[src/rtl/fetch_sequencer.sv]
// fetch_sequencer: owns the PC and streams instruction words from a 1-cycle-latency memory to decode
module fetch_sequencer #(
    parameter int ADDR_WIDTH  = 4,
    parameter int INSTR_WIDTH = 16,
    parameter int LAST_ADDR   = 8
) (
    input  logic                   i_clk,
    input  logic                   i_rst_n,
    input  logic                   i_start,
    input  logic [ADDR_WIDTH-1:0]  i_start_pc,
    output logic [ADDR_WIDTH-1:0]  o_imem_address,
    input  logic [INSTR_WIDTH-1:0] i_imem_data,
    output logic [INSTR_WIDTH-1:0] o_instr_out,
    output logic [ADDR_WIDTH-1:0]  o_instr_pc,
    output logic                   o_instr_valid,
    input  logic                   i_instr_ready,
    input  logic                   i_redirect_valid,
    input  logic [ADDR_WIDTH-1:0]  i_redirect_target,
    output logic                   o_halted,
    output logic                   o_busy
);
    typedef enum logic [2:0] {
        S_IDLE,
        S_ISSUE,
        S_CAPTURE,
        S_HOLD,
        S_HALT
    } state_t;

    state_t                 r_state, w_state_nxt;
    logic [ADDR_WIDTH-1:0]  r_pc, w_pc_nxt;
    logic [ADDR_WIDTH-1:0]  r_imem_address, w_imem_address_nxt;
    logic [ADDR_WIDTH-1:0]  r_instr_pc, w_instr_pc_nxt;
    logic [INSTR_WIDTH-1:0] r_instr_out, w_instr_out_nxt;
    logic                   r_instr_valid, w_instr_valid_nxt;
    logic                   r_halted, w_halted_nxt;
    logic                   r_busy, w_busy_nxt;
    logic                   w_enter;
    logic [ADDR_WIDTH-1:0]  w_enter_addr;

    // Next-state logic; every path that restarts a fetch funnels through w_enter so the range check lives in one place
    always_comb begin
        w_state_nxt        = r_state;
        w_pc_nxt           = r_pc;
        w_imem_address_nxt = r_imem_address;
        w_instr_pc_nxt     = r_instr_pc;
        w_instr_out_nxt    = r_instr_out;
        w_instr_valid_nxt  = r_instr_valid;
        w_halted_nxt       = r_halted;
        w_enter            = 1'b0;
        w_enter_addr       = r_pc;
        case (r_state)
            S_IDLE: begin
                w_enter      = i_start;
                w_enter_addr = i_start_pc;
            end
            S_ISSUE: begin
                if (i_redirect_valid) begin
                    w_instr_valid_nxt = 1'b0;
                    w_enter           = 1'b1;
                    w_enter_addr      = i_redirect_target;
                end else begin
                    w_state_nxt = S_CAPTURE;
                end
            end
            S_CAPTURE: begin
                if (i_redirect_valid) begin
                    w_instr_valid_nxt = 1'b0;
                    w_enter           = 1'b1;
                    w_enter_addr      = i_redirect_target;
                end else begin
                    w_instr_out_nxt   = i_imem_data;
                    w_instr_pc_nxt    = r_pc;
                    w_instr_valid_nxt = 1'b1;
                    w_pc_nxt          = r_pc + ADDR_WIDTH'(1);
                    w_state_nxt       = S_HOLD;
                end
            end
            S_HOLD: begin
                if (i_redirect_valid || i_instr_ready) begin
                    w_instr_valid_nxt = 1'b0;
                    w_enter           = 1'b1;
                    w_enter_addr      = i_redirect_valid ? i_redirect_target : r_pc;
                end
            end
            S_HALT: begin
                w_instr_valid_nxt = 1'b0;
                if (i_start) begin
                    w_halted_nxt = 1'b0;
                    w_enter      = 1'b1;
                    w_enter_addr = i_start_pc;
                end
            end
            default: w_state_nxt = S_IDLE;
        endcase
        if (w_enter) begin
            if (int'(w_enter_addr) > LAST_ADDR) begin
                w_state_nxt  = S_HALT;
                w_halted_nxt = 1'b1;
            end else begin
                w_imem_address_nxt = w_enter_addr;
                w_pc_nxt           = w_enter_addr;
                w_state_nxt        = S_ISSUE;
            end
        end
        w_busy_nxt = (w_state_nxt == S_ISSUE) || (w_state_nxt == S_CAPTURE) || (w_state_nxt == S_HOLD);
    end

    // State and output registers; busy is registered from the next state so no output is combinational
    always_ff @(posedge i_clk or negedge i_rst_n) begin
        if (!i_rst_n) begin
            r_state        <= S_IDLE;
            r_pc           <= '0;
            r_imem_address <= '0;
            r_instr_pc     <= '0;
            r_instr_out    <= '0;
            r_instr_valid  <= 1'b0;
            r_halted       <= 1'b0;
            r_busy         <= 1'b0;
        end else begin
            r_state        <= w_state_nxt;
            r_pc           <= w_pc_nxt;
            r_imem_address <= w_imem_address_nxt;
            r_instr_pc     <= w_instr_pc_nxt;
            r_instr_out    <= w_instr_out_nxt;
            r_instr_valid  <= w_instr_valid_nxt;
            r_halted       <= w_halted_nxt;
            r_busy         <= w_busy_nxt;
        end
    end

    assign o_imem_address = r_imem_address;
    assign o_instr_out    = r_instr_out;
    assign o_instr_pc     = r_instr_pc;
    assign o_instr_valid  = r_instr_valid;
    assign o_halted       = r_halted;
    assign o_busy         = r_busy;
endmodule
[config.mk]
export PLATFORM = ihp-sg13g2
export DESIGN_NAME = fetch_sequencer
export DESIGN_NICKNAME = d
export VERILOG_FILES = /design/src/rtl/fetch_sequencer.sv
export SDC_FILE = /design/constraint.sdc
export NUM_CORES = 1
export LEC_CHECK = 0
export BUFFER_PORTS_ARGS = -buffer_cell sg13g2_buf_2
export CAP_MARGIN = 20
export CELL_PAD_IN_SITES_DETAIL_PLACEMENT = 0
export CELL_PAD_IN_SITES_GLOBAL_PLACEMENT = 1
export CORE_ASPECT_RATIO = 1.5
export CORE_MARGIN = 18
export CORE_UTILIZATION = 45
export CTS_BUF_LIST = sg13g2_buf_4 sg13g2_buf_8
export CTS_CLUSTER_DIAMETER = 60
export DETAILED_ROUTE_END_ITERATION = 12
export GPL_TIMING_DRIVEN = 0
export PLACE_DENSITY_LB_ADDON = 0.08
export REMOVE_ABC_BUFFERS = 1
export SYNTH_ARGS = -nofsm -noshare
export SYNTH_HDL_FRONTEND = slang
export SYNTH_SLANG_ARGS = --single-unit
[constraint.sdc]
create_clock -name i_clk -period 1.94 [get_ports i_clk]
set_input_delay 0.097 -clock i_clk [delete_from_list [all_inputs] [get_ports i_clk]]
set_output_delay 0.097 -clock i_clk [all_outputs]
set_load 0.05 [all_outputs]
==> metrics.log, run 1 <==
INFO  metric outcome = finished clean
INFO  metric crit_fanout = 8
INFO  metric syn_inst = between 150 and 200
INFO  metric clock-sinks = 34
INFO  metric initial_core_util = 0.476
INFO  metric netSwitchingFraction = 0.360
INFO  metric min-delay-start = i_imem_data[8]
INFO  metric finalWirelength = 6230 µm
INFO  metric nNetsFinal = ~260
INFO  metric netlist_area = 2940 µm²
INFO  metric worstHoldPathType = primary input to register
INFO  metric ctsRootBufferMaster = sg13g2_buf_4
INFO  metric report.final.setup_viol = 0
INFO  metric final_cell_mix = sg13g2_buf_2, sg13g2_dfrbpq_1, sg13g2_mux2_1
INFO  metric synth_area_leaders = sg13g2_dfrbpq_1, sg13g2_mux2_1, sg13g2_o21ai_1
INFO  metric top_level_ports = 56
INFO  metric cts-hold-fix-buffers = 0
INFO  metric crit_path_start_kind = register
INFO  metric fin_util = 0.589
INFO  metric die_h = about 130 µm
INFO  metric clock_tree.buffer_depth = 2
INFO  metric postRouteAntennaNets = 0
INFO  metric report.final.slew_viol_count = 0
INFO  metric grt_antenna_before_repair = 0
INFO  metric cts_resized = 0
INFO  metric yosysTopAreaCell = sg13g2_dfrbpq_1
INFO  metric final.setup_skew = between 5 and 6 ps
INFO  metric fanout_violations = 0
INFO  metric via_count_of_the_first_global_routing_pass = 1447
INFO  metric global_route.usage.total = 0.0671
INFO  metric timing.max_cap.violations = 0
INFO  metric layout-drive-gt1-share = 0.286
INFO  metric synth_flop_cell = sg13g2_dfrbpq_1
INFO  metric rows = 25
INFO  metric worst_slew_margin_rel = 0.860
INFO  metric combinational_fraction_of_design_power = 0.398
INFO  metric wl_per_cell = between 20 and 30 µm
INFO  metric post-cts-setup-buffer-count = 0
INFO  metric cts_tree = done
INFO  metric yosysWarnings = 1
INFO  metric power.sequential.fraction = 0.490
INFO  metric core_region_area = around 6200 µm²
INFO  metric internal-power = between 1.5 and 2 mW
INFO  metric die_x = around 100 µm
INFO  metric num_antenna_cells = 0
INFO  metric synth_sequential_area_ratio = 0.567
INFO  metric worst_skew_late_latency = ~220 ps
INFO  metric crit_start = r_state[2]$_DFF_PN0_
INFO  metric critPathRequiredTime = roughly 2000 ps
INFO  metric peak_vdd_ir = 11.1 mV
INFO  metric rsz0062_at_grt = false
INFO  metric grt_first_pass_wirelength = 9760 µm
INFO  metric well_tap_count = 0
INFO  metric worstMarginPinSlew = between 300 and 400 ps
INFO  metric finalHoldViolations = 0
INFO  metric gr-total-overflow = 0
INFO  metric period_minus_ws_final = 1540 ps
INFO  metric design.die.area = around 14000 µm²
INFO  metric via_count = about 1400
INFO  metric crit_end = r_pc[3]$_DFF_PN0_
INFO  metric remaining_drc_errors = 0
INFO  metric post_synth_num_cell_types = 28
INFO  metric worstReg2RegEnd = r_pc[3]$_DFF_PN0_
INFO  metric port_buffers = 55
INFO  metric achievable-frequency = around 650 MHz
INFO  metric post_drt_via_cell_ratio = approximately 6.1
INFO  metric synth_area_per_cell = 19.3 µm²
INFO  metric h-tree-depth = 3
INFO  metric drt_pre_antenna_iters = 4
INFO  metric number_of_buffers_inserted_during_clock_tree_synthesis = 9
INFO  metric power.net_switching = about 1.1 mW
INFO  metric regToRegSetupSlack = approximately 400 ps
INFO  metric fin_tns_setup = 0 ps
INFO  metric critical_path.endpoint_type = register
INFO  metric clock_power_share = 0.112
INFO  metric layout_worst_path_cycle_share = 0.795
INFO  metric drt_first_iter_violations = 76
INFO  metric synthesized_flop_and_latch_total = 34
INFO  metric length_in_cells_of_the_worst_reg_to_reg_path = 9
INFO  metric timing.hold.worst_path_depth = 2
INFO  metric area_overhead_vs_synth = 23.7%
INFO  metric timing.rr.start = r_state[2]$_DFF_PN0_
INFO  metric dp_hpwl = slightly above 5000 µm
INFO  metric power_leakage = 177 nW
INFO  metric power_per_cell_area = between 800 and 900 nW/µm²
INFO  metric final_common_cell = sg13g2_buf_2
INFO  metric cts.reportedPaths.clkPinSlew = 40 ps
INFO  metric netlist.area_leader.share = 0.567
INFO  metric timing.setup.critical_path_class = register to register
INFO  metric routabilityCongestion = 0.508
INFO  metric crit_arrival = about 1600 ps
INFO  metric grt_start_max_net_pins = 9
==> worst min path at each step <==
stage | endpoint | slack, ps
after floorplan | o_busy$_DFF_PN0_ | 190
after detailed placement | o_instr_pc[1]$_DFFE_PN0P_ | 280
after CTS | o_instr_out[8]$_DFFE_PN0P_ | 60
final | o_instr_out[8]$_DFFE_PN0P_ | 70
after global placement | o_instr_pc[1]$_DFFE_PN0P_ | 270
after global routing | o_instr_out[8]$_DFFE_PN0P_ | 40
==> Yosys cell counts, types with 4 or more instances <==
master	count
sg13g2_dfrbpq_1	34
sg13g2_nor2_1	10
sg13g2_a21oi_1	7
sg13g2_nor3_1	6
sg13g2_inv_1	9
sg13g2_nand3_1	10
sg13g2_mux2_1	17
sg13g2_o21ai_1	13
sg13g2_xnor2_1	4
sg13g2_nand2_1	9
sg13g2_a221oi_1	4
==> flip-flops by register name, summed over array words and instances, names as in the netlist <==
register,flops
o_instr_pc,4
o_halted,1
o_instr_valid,1
o_imem_address,4
o_instr_out,16
o_busy,1
r_state,3
r_pc,4
==> worst max-delay path, cell delays in order (launching register included) <==
cell and delay (ps):
sg13g2_dfrbpq_1 210, sg13g2_buf_1 160, sg13g2_nor2_1 130, sg13g2_nand3_1 110
sg13g2_buf_1 140, sg13g2_buf_1 150, sg13g2_buf_1 170, sg13g2_nor3_1 150
sg13g2_xnor2_1 120, sg13g2_a21oi_1 70
==> routing by layer <==
layer,part of all wire,vias up,GRT usage,routed length [µm]
Metal4,0.034,0,0.00146,209
Metal2,0.55,640,0.187,3420
Metal1,-,720,-,-
Metal3,0.42,42,0.0943,2600
Metal5,0,-,0,0
==> cells by family (layout without fill, tap and decap cells) <==
group | after synthesis | count (layout) | share of synthesized area
simple gates | 52 | 52 | 0.159
flops | 34 | 34 | 0.567
compound gates | 30 | 30 | 0.106
mux | 17 | 17 | 0.105
buf+inv | 15 | 94 | 0.0426
xor+xnor | 4 | 4 | 0.0198
==> final cells by class <==
type	count	area (µm²)
clock buffers	9	131
fillers	341	2540
multi-input cells	103	1150
clock inverters	6	32.7
flip-flops and latches	34	1670
inverters	9	49.0
repair buffers	70	608
==> power by group through the flow <==
stage | Sequential [mW] | Clock [mW] | Combinational [mW]
global route | 1.55 | 0.387 | 1.33
global placement | 1.53 | 0 | 1.20
detailed placement | 1.53 | 0 | 1.23
floorplan | 1.93 | 0 | 0.451
finish | 1.52 | 0.348 | 1.23
CTS | 1.52 | 0.355 | 1.24
==> metrics by stage <==
stage / instances / instance area, µm² / setup WS (ps) / hold slack, ps / power, mW
global placement: 201 / 3360 / -129 / 271 / 2.72
detailed placement: 216 / 3470 / 418 / 276 / 2.77
CTS: 231 / 3630 / 401 / 59.2 / 3.12
finish: 231 / 3630 / 398 / 67.9 / 3.10
global route: 231 / 3630 / 243 / 44.9 / 3.26
floorplan: 146 / 2860 / 250 / 194 / 2.38
Power figures use the tool's default switching activity.
==> run 2: changes to the inputs <==
- CORE_UTILIZATION: 45 -> 38
- clock period: 1.94 -> 1.39 ns (I/O delays scaled with it)
==> metrics.log, run 2 (synthesis gave the netlist of run 1 again) <==
INFO  metric h-tree-depth = 3
INFO  metric timing.max_cap.violations = 0
INFO  metric core_region_area = 7570 µm²
INFO  metric worstHoldPathType = primary input to register
INFO  metric post-route-worst-setup-slack = around 88 ps
INFO  metric wl_per_cell = ~26 µm
INFO  metric final_common_cell = sg13g2_buf_2
INFO  metric postRouteAntennaNets = 0
INFO  metric cts.reportedPaths.clkPinSlew = about 40 ps
INFO  metric finalWirelength = ~6200 µm
INFO  metric worst_skew_late_latency = between 200 and 250 ps
INFO  metric outcome = finished clean
INFO  metric timing.hold.ws = 32.4 ps
INFO  metric fin_tns_setup = 0 ps
INFO  metric route.metal4.wl = 136 µm
INFO  metric nNetsFinal = 260
INFO  metric power_per_cell_area = between 1000 and 1500 nW/µm²
INFO  metric routedLengthmetal2 = between 3000 and 4000 µm
INFO  metric power_leakage = roughly 260 nW
INFO  metric critical_path.endpoint_type = register
INFO  metric routed-wl-metal3 = between 2000 and 3000 µm
INFO  metric ctsRootBufferMaster = sg13g2_buf_4
INFO  metric worst_slew_margin_rel = 0.903
INFO  metric die_h = around 140 µm
INFO  metric via_count = between 1000 and 1500
INFO  metric via_count_of_the_first_global_routing_pass = between 1000 and 1500
INFO  metric worst_path_max_delay_cell = sg13g2_or4_1
INFO  metric top_level_ports = 56
INFO  metric fin_util = 0.489
INFO  metric report.final.slew_viol_count = 0
INFO  metric drt_pre_antenna_iters = 4
INFO  metric grt_start_max_net_pins = 9
INFO  metric layout_worst_path_cycle_share = 0.937
INFO  metric flip_flop_count_of_the_largest_register_after_layout = 16
INFO  metric clock_tree.buffer_depth = 2
INFO  metric design.die.area = between 15000 and 20000 µm²
INFO  metric dp_cells = roughly 210
INFO  metric remaining_drc_errors = 0
INFO  metric crit_path_start_kind = register
INFO  metric final_cell_mix = sg13g2_buf_2, sg13g2_dfrbpq_1, sg13g2_mux2_1
INFO  metric rsz0062_at_grt = false
INFO  metric report.final.setup_viol = 0
INFO  metric crit_path_max_incr_delay = between 200 and 300 ps
INFO  metric number_of_buffers_inserted_during_clock_tree_synthesis = 9
INFO  metric critPathRequiredTime = 1490 ps
INFO  metric timing.setup.critical_path_class = register to register
INFO  metric pre_cts_slack = -38.7 ps
INFO  metric gr-total-overflow = 0
INFO  metric die_x = 108 µm
INFO  metric cts_tree = done
INFO  metric area_overhead_vs_synth = 25.9%
INFO  metric port_buffers = 55
INFO  metric drt_first_iter_violations = 45
INFO  metric crit_arrival = approximately 1400 ps
INFO  metric filler_cell_count = 460
INFO  metric path_cells = or2_1 -> buf_2 -> nor3_1 -> a221oi_1 -> buf_2 -> or4_1 -> a21oi_1
INFO  metric final_cells = between 200 and 250
INFO  metric well_tap_count = 0
INFO  metric fanout_violations = 0
INFO  metric crit_fanout = 8
INFO  metric layout-drive-gt1-share = 0.336
INFO  metric final.setup_skew = between 6 and 7 ps
INFO  metric post_drt_via_cell_ratio = 5.97
INFO  metric num_antenna_cells = 0
INFO  metric global_route.usage.total = 0.0586
INFO  metric clock-sinks = 34
INFO  metric timing.critical_path.mode_cell = sg13g2_buf_2
INFO  metric routabilityCongestion = 0.508
INFO  metric rows = 28
INFO  metric achievable-frequency = 768 MHz
INFO  metric peak_vdd_ir = 5.81 mV
INFO  metric period_minus_ws_final = roughly 1300 ps
INFO  metric worstMarginPinSlew = around 240 ps
INFO  metric finalHoldViolations = 0
INFO  metric grt_antenna_before_repair = 0
INFO  metric initial_core_util = 0.388
INFO  metric dp_hpwl = ~5000 µm
INFO  metric grt_first_pass_wirelength = 9320 µm
==> run 2: cell types whose count changed in the layout (fill, tap and decap cells not counted) <==
cell,before,now
sg13g2_and4_1,1,0
sg13g2_and4_2,0,1
sg13g2_buf_1,15,11
sg13g2_buf_2,55,61
sg13g2_buf_4,9,11
sg13g2_dfrbpq_1,34,32
sg13g2_dfrbpq_2,0,2
sg13g2_nand2_1,9,8
sg13g2_nand2_2,0,1
sg13g2_nor2_1,10,9
sg13g2_nor2_2,1,2
==> run 2: final timing paths <==
check | from | to | slack (ps) | cells after the start
setup / recovery | r_state[1]$_DFF_PN0_ | o_imem_address[3]$_DFFE_PN0P_ | 90 | 7
hold / removal | i_imem_data[15] | o_instr_out[15]$_DFFE_PN0P_ | 30 | 2
setup reg to reg | r_state[1]$_DFF_PN0_ | o_imem_address[3]$_DFFE_PN0P_ | 90 | 7
hold reg to reg | o_instr_pc[2]$_DFFE_PN0P_ | o_instr_pc[2]$_DFFE_PN0P_ | 280 | 2
max in group asynchronous | i_rst_n | o_instr_out[5]$_DFFE_PN0P_ | 780 | 3
min in group asynchronous | i_rst_n | o_instr_out[8]$_DFFE_PN0P_ | 50 | 1
==> run 2: metrics by stage <==
stage	power (mW)	area, µm²
2_1_floorplan	3.32	2860
3_3_place_gp	3.82	3360
3_5_place_dp	3.85	3450
4_1_cts	4.37	3630
5_1_grt	4.65	3700
6_report	4.41	3700
==> run 2: cell type report <==
class                   count  area, µm²  share of cell area
repair buffers             74        662               0.179
clock inverters             6       32.7             0.00883
inverters                   9       49.0              0.0132
flip-flops and latches     34       1670               0.451
clock buffers               9        131              0.0353
multi-input cells         103       1160               0.312
==> run 2: report_power, final <==
group | internal (mW) | switching [mW]
registers | 1.95 | 0.168
clock network | 0.250 | 0.242
logic | 0.634 | 1.16
==> run 2: layer usage <==
metal	vias to the layer above	track usage	part of all wire
Metal1	729	-	-
Metal2	648	0.156	0.52
Metal3	27	0.0863	0.45
Metal4	0	0	0.022
Metal5	-	0	0
==> run 2: critical path: cells and delay by family, from the launching register on <==
family | cells | cell delay [ps]
simple gates | 3 | 530
compound gates | 2 | 160
flops | 1 | 220
buf+inv | 2 | 260
==> run 2: repair_timing <==
item | 4_1_cts | 5_1_grt
endpoints found under the setup margin | 8 | 23
pin swaps | 1 | 6
setup buffers | 1 | 5
hold buffers | 0 | 0
resized for setup | 1 | 9
==> run 3: changes to the inputs <==
- CORE_UTILIZATION: 38 -> 37
- CTS_BUF_LIST: sg13g2_buf_4 sg13g2_buf_8 -> unset
- GPL_TIMING_DRIVEN: 0 -> unset
==> metrics.log, run 3 (synthesis gave the netlist of run 1 again) <==
INFO  metric outcome = finished clean
INFO  metric global_route.usage.total = 0.0575
INFO  metric final_cells = roughly 240
INFO  metric critical_path.endpoint_type = register
INFO  metric well_tap_count = 0
INFO  metric number_of_buffers_inserted_during_clock_tree_synthesis = 9
INFO  metric timing.setup.critical_path_class = register to register
INFO  metric drt_pre_antenna_iters = 4
INFO  metric peak_vdd_ir = about 6.4 mV
INFO  metric post_drt_via_cell_ratio = ~5.9
INFO  metric clock-sinks = 34
INFO  metric critPathRequiredTime = around 1500 ps
INFO  metric fanout_violations = 0
INFO  metric layout-drive-gt1-share = 0.311
INFO  metric remaining_drc_errors = 0
INFO  metric dp_hpwl = between 4000 and 5000 µm
INFO  metric route.metal4.wl = approximately 70 µm
INFO  metric initial_core_util = 0.383
INFO  metric routabilityCongestion = 0.524
INFO  metric report.final.setup_viol = 0
INFO  metric finalWirelength = around 6300 µm
INFO  metric timing.max_cap.violations = 0
INFO  metric wl_per_cell = 26.8 µm
INFO  metric finalHoldViolations = 0
INFO  metric ctsRootBufferMaster = sg13g2_buf_4
INFO  metric gr-total-overflow = 0
INFO  metric finalInstanceArea = around 3700 µm²
INFO  metric area_overhead_vs_synth = 25.4%
INFO  metric flip_flop_count_of_the_largest_register_after_layout = 16
INFO  metric port_buffers = 55
INFO  metric pre_cts_slack = between 70 and 80 ps
INFO  metric report.final.slew_viol_count = 0
INFO  metric power = between 4 and 5 mW
INFO  metric via_count = 1388
INFO  metric cts-hold-fix-buffers = 0
INFO  metric worst_skew_late_latency = around 220 ps
INFO  metric crit_path_start_kind = register
INFO  metric grt_start_max_net_pins = 9
INFO  metric num_antenna_cells = 0
INFO  metric clock_tree.buffer_depth = 2
INFO  metric length_in_cells_of_the_worst_reg_to_reg_path = 7
INFO  metric dp_cells = between 200 and 250
INFO  metric routedLengthmetal2 = 3460 µm
INFO  metric rows = 28
INFO  metric drt_first_iter_violations = 65
INFO  metric rsz0062_at_grt = false
INFO  metric power_per_cell_area = 1190 nW/µm²
INFO  metric power_leakage = approximately 270 nW
INFO  metric final.setup_skew = slightly above 6 ps
INFO  metric cts_tree = done
INFO  metric worstReg2RegEnd = o_imem_address[3]$_DFFE_PN0P_
INFO  metric timing.rr.start = r_state[1]$_DFF_PN0_
INFO  metric top_signal_layer_used = Metal4
INFO  metric core_region_area = 7670 µm²
INFO  metric routed-wl-metal3 = 2760 µm
INFO  metric cts.reportedPaths.clkPinSlew = roughly 40 ps
INFO  metric period_minus_ws_final = roughly 1300 ps
INFO  metric worstHoldPathType = primary input to async pin
INFO  metric nNetsFinal = between 200 and 300
INFO  metric grt_antenna_before_repair = 0
INFO  metric crit_fanout = 8
INFO  metric postRouteAntennaNets = 0
INFO  metric die_h = roughly 150 µm
INFO  metric die_x = approximately 110 µm
INFO  metric top_level_ports = 56
INFO  metric post_dp_cell_area = between 3000 and 4000 µm²
INFO  metric grt_first_pass_wirelength = just under 10000 µm
INFO  metric achievable-frequency = 766 MHz
INFO  metric crit_arrival = around 1400 ps
INFO  metric final_cell_mix = sg13g2_buf_2, sg13g2_dfrbpq_1, sg13g2_mux2_1
INFO  metric filler_cell_count = around 470
INFO  metric layout_worst_path_cycle_share = 0.939
INFO  metric regToRegSetupSlack = roughly 84 ps
INFO  metric worst_slew_margin_rel = 0.911
INFO  metric design.die.area = ~16000 µm²
INFO  metric final_common_cell = sg13g2_buf_2
INFO  metric post-route-worst-setup-slack = between 80 and 90 ps
INFO  metric via_count_of_the_first_global_routing_pass = around 1500
INFO  metric worstMarginPinSlew = about 220 ps
INFO  metric h-tree-depth = 3
==> run 3: what timing repair did <==
item / CTS / global route
setup buffers: 0 / 3
resized for setup: 0 / 2
setup endpoints to repair: 0 / 8
==> run 3: worst max path at each step <==
stage	from	end	slack, ps	cells past startpoint
floorplan	r_state[2]$_DFF_PN0_	r_pc[3]$_DFF_PN0_	-300	5
global placement	r_state[1]$_DFF_PN0_	o_imem_address[3]$_DFFE_PN0P_	110	6
detailed placement	r_state[1]$_DFF_PN0_	o_imem_address[3]$_DFFE_PN0P_	70	6
CTS	r_state[1]$_DFF_PN0_	o_imem_address[3]$_DFFE_PN0P_	60	6
global route	r_state[1]$_DFF_PN0_	r_pc[3]$_DFF_PN0_	20	7
finish	r_state[1]$_DFF_PN0_	o_imem_address[3]$_DFFE_PN0P_	80	7
==> run 3: area by class of cell <==
cell class / instances / area, µm² / share of cell area
multi-input combinational: 103 / 1160 / 0.314
timing repair buffer: 74 / 651 / 0.177
clock buffer: 9 / 131 / 0.0355
sequential: 34 / 1670 / 0.452
clock inverter: 6 / 32.7 / 0.00886
inverter: 9 / 49.0 / 0.0133
==> run 3: through the flow <==
| step | utilization | hold slack, ps | setup TNS (ps) |
|---|---|---|---|
| after CTS | 0.476 | 26.3 | 0 |
| after global placement | 0.455 | 259 | 0 |
| after detailed placement | 0.455 | 261 | 0 |
| after floorplan | - | 167 | -3540 |
| after global routing | 0.480 | 8.73 | 0 |
| final | 0.480 | 33.5 | 0 |
==> run 3: routing by layer <==
layer | GRT usage | vias up
Metal3 | 0.0880 | 20
Metal1 | - | 729
Metal5 | 0 | -
Metal2 | 0.150 | 639
Metal4 | 0 | 0
==> run 3: power by group <==
group / switching, mW / internal (mW) / total (mW)
registers: 0.180 / 1.95 / 2.13
logic: 1.17 / 0.609 / 1.77
clock network: 0.244 / 0.250 / 0.494
total: 1.59 / 2.81 / 4.40
==> run 3: worst max-delay path, stage by stage, from the launching register on <==
cell and delay, ps:
sg13g2_dfrbpq_1 250, sg13g2_or2_1 210, sg13g2_buf_1 130, sg13g2_nand3_1 50
sg13g2_nand4_1 90, sg13g2_buf_2 120, sg13g2_or4_1 260, sg13g2_a21oi_1 80
